===== src/rtl/spi_frame_tx_if.sv =====
// Signal bundle between the SPI frame transmitter and its user.
// The master modport is the transmitter; the slave modport is the logic that feeds it frames.
interface spi_frame_tx_if #(
  parameter int FRAME_W = 48
);
  logic               start;
  logic [FRAME_W-1:0] data_in;
  logic               busy;
  logic               done;
  logic               sck;
  logic               sdo;
  logic               cs;

  modport master (input start, data_in, output busy, done, sck, sdo, cs);
  modport slave  (output start, data_in, input busy, done, sck, sdo, cs);
endinterface


===== src/rtl/spi_frame_tx.sv =====
// SPI mode-0 controller transmitter: captures a parallel frame on start and shifts it out
// MSB first, with cs/sck generated from clk_in and every output driven from a flop.
module spi_frame_tx #(
  parameter int NUM_WORDS = 3,
  parameter int WORD_W    = 16,
  parameter int CLK_DIV   = 2,
  parameter int CS_SETUP  = 2,
  parameter int CS_HOLD   = 2
) (
  input  logic            clk_in,
  input  logic            rst_in,
  spi_frame_tx_if.master  bus
);
  localparam int FRAME_W = NUM_WORDS * WORD_W;
  localparam int BIT_W   = $clog2(FRAME_W + 1);
  localparam int DIV_W   = $clog2(CLK_DIV + 1);
  localparam int GAP_MAX = (CS_SETUP > CS_HOLD) ? CS_SETUP : CS_HOLD;
  localparam int GAP_W   = $clog2(GAP_MAX + 1);

  localparam logic [BIT_W-1:0] BIT_FULL   = BIT_W'(FRAME_W);
  localparam logic [BIT_W-1:0] BIT_ONE    = BIT_W'(1);
  localparam logic [DIV_W-1:0] DIV_LAST   = DIV_W'(CLK_DIV - 1);
  localparam logic [DIV_W-1:0] DIV_ONE    = DIV_W'(1);
  localparam logic [GAP_W-1:0] SETUP_LAST = GAP_W'(CS_SETUP - 1);
  localparam logic [GAP_W-1:0] HOLD_LAST  = GAP_W'(CS_HOLD - 1);
  localparam logic [GAP_W-1:0] GAP_ONE    = GAP_W'(1);

  typedef enum logic [1:0] {S_IDLE, S_SETUP, S_SHIFT, S_HOLD} state_t;

  state_t             r_state,   w_state;
  logic [FRAME_W-1:0] r_shift,   w_shift;
  logic [BIT_W-1:0]   r_bit_cnt, w_bit_cnt;
  logic [DIV_W-1:0]   r_div_cnt, w_div_cnt;
  logic [GAP_W-1:0]   r_gap_cnt, w_gap_cnt;
  logic               r_cs,   w_cs;
  logic               r_sck,  w_sck;
  logic               r_sdo,  w_sdo;
  logic               r_busy, w_busy;
  logic               r_done, w_done;

  // NOTE: every flop here, shift register included, is reset so an abandoned frame leaves no trace.
  always_ff @(posedge clk_in or posedge rst_in) begin
    if (rst_in) begin
      r_state   <= S_IDLE;
      r_shift   <= '0;
      r_bit_cnt <= '0;
      r_div_cnt <= '0;
      r_gap_cnt <= '0;
      r_cs      <= 1'b1;
      r_sck     <= 1'b0;
      r_sdo     <= 1'b0;
      r_busy    <= 1'b0;
      r_done    <= 1'b0;
    end else begin
      r_state   <= w_state;
      r_shift   <= w_shift;
      r_bit_cnt <= w_bit_cnt;
      r_div_cnt <= w_div_cnt;
      r_gap_cnt <= w_gap_cnt;
      r_cs      <= w_cs;
      r_sck     <= w_sck;
      r_sdo     <= w_sdo;
      r_busy    <= w_busy;
      r_done    <= w_done;
    end
  end

  // NOTE: each next value defaults to "hold" before the case, so no path can infer a latch.
  always_comb begin
    w_state   = r_state;
    w_shift   = r_shift;
    w_bit_cnt = r_bit_cnt;
    w_div_cnt = r_div_cnt;
    w_gap_cnt = r_gap_cnt;
    w_cs      = r_cs;
    w_sck     = r_sck;
    w_sdo     = r_sdo;
    w_busy    = r_busy;
    w_done    = 1'b0;

    case (r_state)
      S_IDLE: begin
        w_cs   = 1'b1;
        w_sck  = 1'b0;
        w_sdo  = 1'b0;
        w_busy = 1'b0;
        if (bus.start) begin
          w_state   = S_SETUP;
          w_shift   = bus.data_in;
          w_cs      = 1'b0;
          w_busy    = 1'b1;
          w_sdo     = bus.data_in[FRAME_W-1];
          w_gap_cnt = SETUP_LAST;
        end
      end

      S_SETUP: begin
        if (r_gap_cnt == '0) begin
          w_state   = S_SHIFT;
          w_div_cnt = DIV_LAST;
          w_bit_cnt = BIT_FULL;
        end else begin
          w_gap_cnt = r_gap_cnt - GAP_ONE;
        end
      end

      S_SHIFT: begin
        if (r_div_cnt != '0) begin
          w_div_cnt = r_div_cnt - DIV_ONE;
        end else if (!r_sck) begin
          w_sck     = 1'b1;
          w_div_cnt = DIV_LAST;
        end else begin
          // End of a high phase: sck falls and sdo moves on, unless that was the last bit.
          w_sck = 1'b0;
          if (r_bit_cnt == BIT_ONE) begin
            w_state   = S_HOLD;
            w_gap_cnt = HOLD_LAST;
          end else begin
            w_bit_cnt = r_bit_cnt - BIT_ONE;
            w_shift   = r_shift << 1;
            w_sdo     = r_shift[FRAME_W-2];
            w_div_cnt = DIV_LAST;
          end
        end
      end

      S_HOLD: begin
        if (r_gap_cnt == '0) begin
          w_state = S_IDLE;
          w_cs    = 1'b1;
          w_sdo   = 1'b0;
          w_busy  = 1'b0;
          w_done  = 1'b1;
        end else begin
          w_gap_cnt = r_gap_cnt - GAP_ONE;
        end
      end

      default: w_state = S_IDLE;
    endcase
  end

  assign bus.busy = r_busy;
  assign bus.done = r_done;
  assign bus.sck  = r_sck;
  assign bus.sdo  = r_sdo;
  assign bus.cs   = r_cs;
endmodule


===== src/flat_wrapper.sv =====
// flat-port wrapper written by rule: the top's interface ports become plain ports
module spi_frame_tx_flat 
#(
  parameter int NUM_WORDS = 3,
  parameter int WORD_W    = 16,
  parameter int CLK_DIV   = 2,
  parameter int CS_SETUP  = 2,
  parameter int CS_HOLD   = 2
)
  (clk_in, rst_in, bus_start, bus_data_in, bus_busy, bus_done, bus_sck, bus_sdo, bus_cs);
  spi_frame_tx_if #(.FRAME_W((48))) bus_i ();
  input  logic clk_in;
  input  logic rst_in;
  input wire logic [$bits(bus_i.start)-1:0] bus_start;
  input wire logic [$bits(bus_i.data_in)-1:0] bus_data_in;
  output wire logic [$bits(bus_i.busy)-1:0] bus_busy;
  output wire logic [$bits(bus_i.done)-1:0] bus_done;
  output wire logic [$bits(bus_i.sck)-1:0] bus_sck;
  output wire logic [$bits(bus_i.sdo)-1:0] bus_sdo;
  output wire logic [$bits(bus_i.cs)-1:0] bus_cs;
  assign bus_i.start = bus_start;
  assign bus_i.data_in = bus_data_in;
  assign bus_busy = bus_i.busy;
  assign bus_done = bus_i.done;
  assign bus_sck = bus_i.sck;
  assign bus_sdo = bus_i.sdo;
  assign bus_cs = bus_i.cs;
  spi_frame_tx #(.NUM_WORDS(NUM_WORDS), .WORD_W(WORD_W), .CLK_DIV(CLK_DIV), .CS_SETUP(CS_SETUP), .CS_HOLD(CS_HOLD)) u_core (.clk_in(clk_in), .rst_in(rst_in), .bus(bus_i));
endmodule

===== config.mk =====
export PLATFORM = asap7
export DESIGN_NAME = spi_frame_tx_flat
export DESIGN_NICKNAME = d
export VERILOG_FILES = /design/src/rtl/spi_frame_tx_if.sv /design/src/rtl/spi_frame_tx.sv /design/src/flat_wrapper.sv
export SDC_FILE = /design/constraint.sdc
export NUM_CORES = 1
export LEC_CHECK = 0
export ABC_AREA = 1
export BUFFER_PORTS_ARGS = -buffer_cell BUFx4_ASAP7_75t_R
export CAP_MARGIN = 20
export CORE_MARGIN = 1.2
export CORE_UTILIZATION = 41
export CORNER = WC
export DETAILED_ROUTE_END_ITERATION = 16
export GPL_TIMING_DRIVEN = 0
export PLACE_DENSITY_LB_ADDON = 0.1
export SLEW_MARGIN = 25
export SYNTH_ARGS = -nofsm -noshare
export SYNTH_HDL_FRONTEND = slang
export SYNTH_SLANG_ARGS = --single-unit

===== constraint.sdc =====
# times in ps, capacitances in fF
create_clock -name clk_in -period 550 [get_ports clk_in]
set_input_delay 55 -clock clk_in [delete_from_list [all_inputs] [get_ports clk_in]]
set_output_delay 55 -clock clk_in [all_outputs]
set_load 0.5 [all_outputs]

==> Word level (Yosys, flattened, before mapping) <==
Cells that the tools add are included.
{ "totals": {"regBits": 64, "in_bits": 51, "output_inout_bits": 5, "wordCells": 85} }
{ "op_classes": {"n_addsub": 3, "n_eq_ne": 13, "mux": 43, "reduce_logical": 16} }
{ "op_table": {"columns": ["operator", "count"], "rows": [
  ["$mux 47", 4],
  ["$pmux 47 s2", 1],
  ["$mux 2", 14],
  ["$mux 6", 4],
  ["$reduce_and 5->1", 4],
  ["$mux 1", 12],
  ["$pmux 6 s2", 1],
  ["$ne 2x1->1 const B", 4],
  ["$ne 2x2->1 const B", 4],
  ["$pmux 2 s4", 1],
  ["$reduce_bool 2->1", 4],
  ["$eq 6x1->1 const B", 1],
  ["$pmux 1 s2", 3],
  ["$pmux 2 s3", 1],
  ["$reduce_and 6->1", 1],
  ["$sub 6x1->6 const B", 1],
  ["$eq 2x2->1 const B", 2],
  ["$logic_not 2->1", 2],
  ["$ne 4x4->1 const B", 1],
  ["$pmux 2 s2", 1],
  ["$reduce_and 2->1", 2],
  ["$sub 2x1->2 const B", 2],
  ["$pmux 1 s3", 1],
  ["$reduce_and 3->1", 1],
  ["3 further kinds", 3]
]} }

==> Logic depth before layout (Yosys ltp) <==
Gate-level depths: netlist (run 1).
{ "logic_depth": {"depth_word": 5, "mapped_depth": 9, "mapped_depth_nobuf": 7} }

==> Least setup slack after synthesis (run 1) <==
OpenSTA, ideal clock, no wires.
{ "synth_path": {"path_type": "register -> register", "startpoint": "register u_core.r_state[0]", "endpoint": "register u_core.r_shift[7]", "setup_time_ps": 35.8, "arrival_ps": 412.5, "required_time_ps": 514.2, "path_slack_ps": 101.7, "stages_incl_launch_ff": 10, "n_path_buf": 3, "synth_period_minus_slack_ps": 448.3, "path_cell_list": "DFFASRHQNx1 -> INVx4 -> NOR2x2 -> OA21x2 -> BUFx6f -> NOR2x2 -> BUFx12f -> BUFx12f -> AO21x1 -> NAND2x2"} }
{ "synth_via": {"elab_chain_cells": 3, "word_cells_on_any_way": 9, "cone_classes": "5 x eq/ne; 1 x mux; 3 x reduce/logical"} }
{ "synth_rtl": {"columns": ["element", "line", "source"], "rows": [
  ["start, declared", "spi_frame_tx.sv:30", "state_t r_state, w_state;"],
  ["start signal, assigned", "spi_frame_tx.sv:55", "r_state <= w_state;"],
  ["$eq 2x2->1 or $logic_not 2->1 (tied branches)", "spi_frame_tx.sv:81", "case (r_state)"],
  ["$ne 2x2->1 (no source line) (tied with other cells)", null, null],
  ["$reduce_and 5->1 (no source line)", null, null],
  ["end signal, assigned", "spi_frame_tx.sv:56", "r_shift <= w_shift;"],
  ["end, declared", "spi_frame_tx.sv:31", "logic [FRAME_W-1:0] r_shift, w_shift;"]
]} }
Several ways; a longest one is shown, not always the timed one.
A chain may end at the register's enable or synchronous reset.

==> Worst setup path in the final report (run 1) <==
{ "layout_path": {"startpoint": "register u_core.r_state[0]", "endpoint": "register u_core.r_shift[40]"} }
The elaborated chain is that of the path after synthesis.

==> impl_results.md, run 1 <==
* Hold Crit Class: primary input to async pin
* Cts bufs inserted at 9
* Largest net degree at the start of global routing at 20
* Yosys warns at 1
* Mapped cell area at 62.77 um^2
* DRC at 0
* Clk_skew at 5.753 ps
* VDD IR max at 0.002940 V
* Crit Reg-Reg Startpoint: u_core.r_state[0]$_DFFE_PP0P_
* Setup violators final at 0
* Tot GR Track Use at 7.193%
* FF+latch area at 24.26 um^2
* CTS Sinks at 64
* Final Max Tran Viols at 0
* Most frequent cell after synthesis: AO21x1
* Post-synth ARST share at 100.0%
* Fin crit period at 498.4 ps
* Yosys top cell area share at 38.65%
* Crit share post-route at 90.61%
* Area growth, synth to finish at 22.18%
* Number of port buffers at 55
* Setup crit start kind: flip-flop
* Post-synthesis sequential area ratio at 38.65%
* Fmax at 2.007 GHz
* Crit path max fanout at 10
* Vias per Instance at 6.364
* Worst-path clk slew at 31 ps
* R2R Setup Slk at 52 ps
* Iter 0 DRT Violations at 103
* Worst Max-Slew Pin Slew at 116.0 ps
* Chip height at 14.77 um
* Final GP Congestion at 0.5236
* Avg WL per Cell at 1.840 um
* Starting density of the core at 41.96%
* Most area-consuming cells after synthesis: DFFASRHQNx1 39%, AO21x1 14%, NAND3x1 13%
* Mapped Cells at 448
* Vias in the first global route at 4048
* Final Hold Vio Count at 0
* Worst Reg-to-Reg Cells at 7
* IO Count at 56
* HPWL after DPL at 911.5 um
* Via count at 4302
* Register bit count reported by yosys at 64
* CTS tree: done
* Full die area at 218.2 um^2
* Leakage power at 721.1 nW
* RSZ-0062 raised after global routing: false
* Global-route wire length before repair at 1.988 mm
* # diodes at 0
* Die Width at 14.77 um
* CP required at 613 ps
* CTS resizes at 0
* Max-cap violations at 0
* Main synth FF type: DFFASRHQNx1
* Fin util at 51.27%
* Pwr/cell area at 9548 nW/um^2
* Drt total wl at 1.244 mm
* Overflow after GRT at 0
* CTS max path bufs at 2
* Setup tns final at 0 ps
* CTS root buffer: BUFx4
* WP data arrival at 562 ps
* Setup CP Type: flip-flop to flip-flop
* FF-to-FF End: u_core.r_shift[40]$_DFFE_PP0P_
* Avg Cell Area, Syn at 0.1401 um^2
* Filler Cells Inserted at 850
* Crit end category: flip-flop
* Status: finished, final reports clean
* Row count at 45
* Post-route ant nets at 0
* Worst-Skew Late Latency at 91 ps
* Area occupied by multi-input gates at 33.11 um^2
* Htree depth at 3
* Yosys cell types at 22
* Nets at 632
* Headroom to the max-slew limit at 63.74%
* Share of layout cells above drive strength 1 at 21.33%
* DRT Pass-1 Iters at 3
* Synth cell count leaders: 104 x AO21x1, 71 x NAND2x1, 64 x DFFASRHQNx1
* Largest area contributor in the netlist: DFFASRHQNx1
* Placeable core area at 149.6 um^2
==> cell type report <==
type | count | area share [%]
plain buffers | 33 | 5.323
clock buffers | 16 | 2.681
inverters | 28 | 1.711
multi-input cells | 322 | 43.17
flip-flops and latches | 64 | 31.63
well taps | 90 | 3.422
tie cells | 64 | 3.650
repair buffers | 59 | 8.403
==> worst max-delay path, cell delays in order, from the launching register on <==
cell,delay [ps]
DFFASRHQNx1,138
INVx4,39
NOR2x2,43
NAND3x1,74
BUFx3,67
BUFx4f,56
NAND3x1,23
NAND2x1,21
==> worst max-delay path by stage <==
| stage | startpoint | endpoint | slack [ps] | cells after the start |
|---|---|---|---|---|
| 5_1_grt | u_core.r_state[0]$_DFFE_PP0P_ | u_core.r_shift[43]$_DFFE_PP0P_ | 29 | 7 |
| 3_5_place_dp | u_core.r_state[0]$_DFFE_PP0P_ | u_core.r_shift[19]$_DFFE_PP0P_ | 51 | 7 |
| 6_report | u_core.r_state[0]$_DFFE_PP0P_ | u_core.r_shift[40]$_DFFE_PP0P_ | 52 | 7 |
| 3_3_place_gp | rst_in | u_core.bus.cs$_DFFE_PP1P_ | -78 | 2 |
| 2_1_floorplan | u_core.r_state[0]$_DFFE_PP0P_ | u_core.r_shift[7]$_DFFE_PP0P_ | 102 | 9 |
| 4_1_cts | u_core.r_state[0]$_DFFE_PP0P_ | u_core.r_shift[19]$_DFFE_PP0P_ | 48 | 7 |
==> flip-flops by register name, indices dropped and copies added, names as in the netlist, 2 cells and up <==
name	count
u_core.r_div_cnt	2
u_core.r_gap_cnt	2
u_core.r_state	2
u_core.r_shift	47
u_core.r_bit_cnt	6
==> report_power, final <==
group          internal, W  switching (W)
registers         0.000177      0.0000370
clock network    0.0000542      0.0000382
logic             0.000191       0.000235
total             0.000421       0.000310
==> metrics by stage <==
stage	instance area (um^2)	power [W]	cells	worst slack (ps)	hold slack [ps]
after floorplan	65.52	0.0005891	511	101.7	78.39
after global placement	73.76	0.0006387	656	-77.58	84.59
final	76.69	0.0007322	676	51.63	11.13
after detailed placement	74.56	0.0006441	659	51.20	85.87
after global routing	76.69	0.0007631	676	28.68	4.803
after CTS	76.69	0.0007378	676	47.63	8.650
==> repair_timing <==
item	CTS	global route
setup buffers	0	0
endpoints found under the setup margin	0	0
endpoints found under the hold margin	14	0
hold buffers	1	0
==> cell usage in the layout, fill, tap and decap left out, types with 6 or more instances in the layout <==
cell type and count:
AOI21x1 9, BUFx12f 9, INVx1 26, AO21x1 104, BUFx3 7, BUFx4 64
NAND2x1 71, TIEHIx1 64, BUFx2 17, NAND2x2 6, NAND3x1 52, OAI21x1 11
NOR2x1 55, DFFASRHQNx1 64
==> layer usage <==
| layer | share of wire (%) | wire (um) | track usage, % | up-vias |
|---|---|---|---|---|
| M1 | - | - | - | 1670 |
| M2 | 42 | 517 | 16.78 | 2403 |
| M3 | 48 | 600 | 14.10 | 189 |
| M4 | 6.7 | 83 | 1.617 | 40 |
| M5 | 3.5 | 43 | 2.609 | 0 |
| M6 | 0 | 0 | 0 | 0 |
| M7 | 0 | 0 | 0 | - |
==> logic make-up after synthesis <==
logic type             count (synthesis)  share of synthesized area [%]
AO/OA/AOI/OAI                        126                          18.54
buffers and inverters                 61                          8.525
flip-flops                            64                          38.65
other                                  1                        0.06969
AND/OR/NAND/NOR                      196                          34.22
(Power assumes the default switching activity.)
==> run 2, diff against run 1 <==
ABC_AREA = unset   (was 1)
clock period = 410 ps   (was 550 ps; I/O delays follow)
==> run 2 against run 1 <==
Against the previous run: fmax up 22%; cell count shrank 20%; worst setup slack worse by 51 ps; clock skew grew 3.4 ps; highest routed layer unchanged.
==> impl_results.md, run 2 <==
* Post-synth ARST share at 100.0%
* WP data arrival at 473 ps
* WL M2 at 363 um
* Largest register FFs at 47
* Crit. Startpoint: u_core.r_bit_cnt[0]$_DFFE_PP0P_
* Crit Reg-Reg Startpoint: u_core.r_bit_cnt[0]$_DFFE_PP0P_
* Leakage power at 605.7 nW
* Max-cap violations at 0
* Worst-Skew Late Latency at 95 ps
* Most area-consuming cells after synthesis: DFFASRHQNx1 55%, OA222x2 18%, INVx1 6.3%
* Min Hold Slack at 15.44 ps
* Row count at 37
* Worst Max-Slew Pin Slew at 89.57 ps
* Full die area at 163.2 um^2
* CTS max path bufs at 2
* Placeable core area at 103.0 um^2
* Largest net degree at the start of global routing at 24
* Fmax at 2.445 GHz
* Final GP Congestion at 0.5368
* Crit share post-route at 99.75%
* Headroom to the max-slew limit at 72.01%
* CP required at 474 ps
* Setup CP Type: flip-flop to flip-flop
* Avg Cell Area, Syn at 0.1665 um^2
* Die Width at 12.77 um
* RSZ-0062 raised after global routing: true
* Critical Path End: u_core.r_shift[6]$_DFFE_PP0P_
* Commonest cells after routing, fill and taps aside: 78 x BUFx2, 64 x DFFASRHQNx1, 64 x TIEHIx1
* Number of port buffers at 55
* Clock power share at 14.1%
* Tot GR Track Use at 7.248%
* Worst-path clk slew at 47 ps
* Logic pwr share at 46.8%
* Pwr/cell area at 11240 nW/um^2
* Main synth FF type: DFFASRHQNx1
* Min-delay src: bus_data_in[47]
* Yosys cell types at 32
* Post-Layout Inst Area at 62.18 um^2
* Fin crit period at 409.0 ps
* Part of the power in registers at 39.1%
* Post-route ant nets at 0
* Cts bufs inserted at 9
* Status: finished, final reports clean
* Most flop-heavy register: u_core.r_shift
* M3 routed wirelength at 470 um
* Worst Reg-to-Reg Cells at 6
* Hold Path Cell Cnt at 3
* Setup crit start kind: flip-flop
* Starting density of the core at 42.82%
* Avg WL per Cell at 1.767 um
* FF-to-FF End: u_core.r_shift[6]$_DFFE_PP0P_
* Crit path max fanout at 10
* Biggest regs: u_core.r_shift (47), u_core.r_bit_cnt (6)
* HPWL after DPL at 657 um
* Vias per Instance at 6.476
* Setup ws final at 1.026 ps
* # diodes at 0
* Largest area contributor in the netlist: DFFASRHQNx1
* Overflow after GRT at 0
* Drt total wl at 954 um
* CTS Sinks at 64
* IO Count at 56
* Yosys top cell area share at 54.99%
* Clk_skew at 9.190 ps
* Internal at 0.0004732 W
* Crit end category: flip-flop
* Register bit count reported by yosys at 64
* Filler Cells Inserted at 531
* DRT Pass-1 Iters at 4
* Global-route wire length before repair at 1.546 mm
* CTS tree: done
* Mapped cell area at 44.12 um^2
* Hold Crit Class: primary input to flip-flop
* DRC at 0
* Post-synthesis sequential area ratio at 54.99%
* Yosys warns at 1
* M4 wire length at 62 um
* Setup tns final at 0 ps
* Final Max Tran Viols at 0
* Htree depth at 3
* CTS root buffer: BUFx2
* Final Hold Vio Count at 0
* Commonest non-fill, non-tap cell in the layout: BUFx2
* VDD IR max at 0.003794 V
* Final Non-Filler Cells at 540
* Area growth, synth to finish at 40.95%
* Switching portion of total power at 32.23%
* Via count at 3497
* Inst Count DP at 459
* Post-DP Area at 55.23 um^2
* Iter 0 DRT Violations at 120
* Share of layout cells above drive strength 1 at 49.14%
* Synth cell count leaders: 64 x DFFASRHQNx1, 64 x INVx1, 45 x OA222x2
* Net Switching at 0.0002254 W
* Vias in the first global route at 3308
* Mapped Cells at 265
* Chip height at 12.77 um
* R2R Setup Slk at 1 ps
* Setup violators final at 0
* Nets at 514
* Setup WS pre-CTS at -44.39 ps
-- run 2: worst max-delay path, stage by stage (launching register included) --
cell,delay [ps]
DFFASRHQNx1,98
BUFx4f,42
INVx1,19
AND4x1,55
OR4x2,51
BUFx3,56
OA222x2,59
-- run 2: cell type report --
type	instances	area [um^2]	share of cell area, %
plain buffers	18	1.925	3.095
clock buffers	13	1.443	2.321
clock inverters	1	0.08748	0.1407
inverters	65	2.974	4.783
multi-input cells	116	15.37	24.71
flip-flops and latches	64	24.26	39.02
well taps	74	2.158	3.470
tie cells	64	2.799	4.502
repair buffers	125	11.17	17.96
-- run 2: cells by family after synthesis --
group           count (synthesis)  share of synthesized area [%]
compound gates                 75                          26.01
xor+xnor                        1                         0.3635
buf+inv                        84                          10.11
flops                          64                          54.99
other cells                     1                        0.09914
simple gates                   40                          8.427
-- run 2: worst min-delay path by stage --
stage,endpoint,slack [ps]
floorplan,u_core.r_shift[0]$_DFFE_PP0P_,46
global placement,u_core.r_shift[7]$_DFFE_PP0P_,82
detailed placement,u_core.r_shift[18]$_DFFE_PP0P_,80
CTS,u_core.bus.sdo$_DFFE_PP0P_,12
global route,u_core.r_shift[20]$_DFFE_PP0P_,7
finish,u_core.bus.sdo$_DFFE_PP0P_,15
-- run 2: through the flow --
stage,utilization [%],power [W]
floorplan,-,0.0005223
CTS,59.84,0.0006915
finish,60.35,0.0006991
global route,60.35,0.0007239
global placement,53.06,0.0005692
detailed placement,53.60,0.0005726
-- run 2: power by group through the flow --
stage | combinational, W | sequential [W] | clock (W)
detailed placement | 0.000291 | 0.000281 | 0
finish | 0.000327 | 0.000274 | 0.0000984
floorplan | 0.000245 | 0.000277 | 0
global route | 0.000342 | 0.000277 | 0.000105
global placement | 0.000289 | 0.000280 | 0
CTS | 0.000318 | 0.000273 | 0.000100
-- run 2: metal layers --
| layer | GRT usage [%] | vias up | part of all wire (%) |
|---|---|---|---|
| M1 | - | 1294 | - |
| M2 | 16.10 | 1957 | 38 |
| M3 | 14.21 | 192 | 49 |
| M4 | 1.959 | 54 | 6.5 |
| M5 | 3.361 | 0 | 6.0 |
| M6 | 0 | 0 | 0 |
| M7 | 0 | - | 0 |
-- run 2: timing repair --
| action | 4_1_cts | 5_1_grt |
|---|---|---|
| setup buffers | 11 | 6 |
| pin swaps | 5 | 3 |
| gates resized for setup | 16 | 4 |
| endpoints found under the hold margin | 67 | 0 |
| cloned | 1 | 0 |
| setup endpoints to repair | 51 | 41 |
| hold buffers | 50 | 0 |
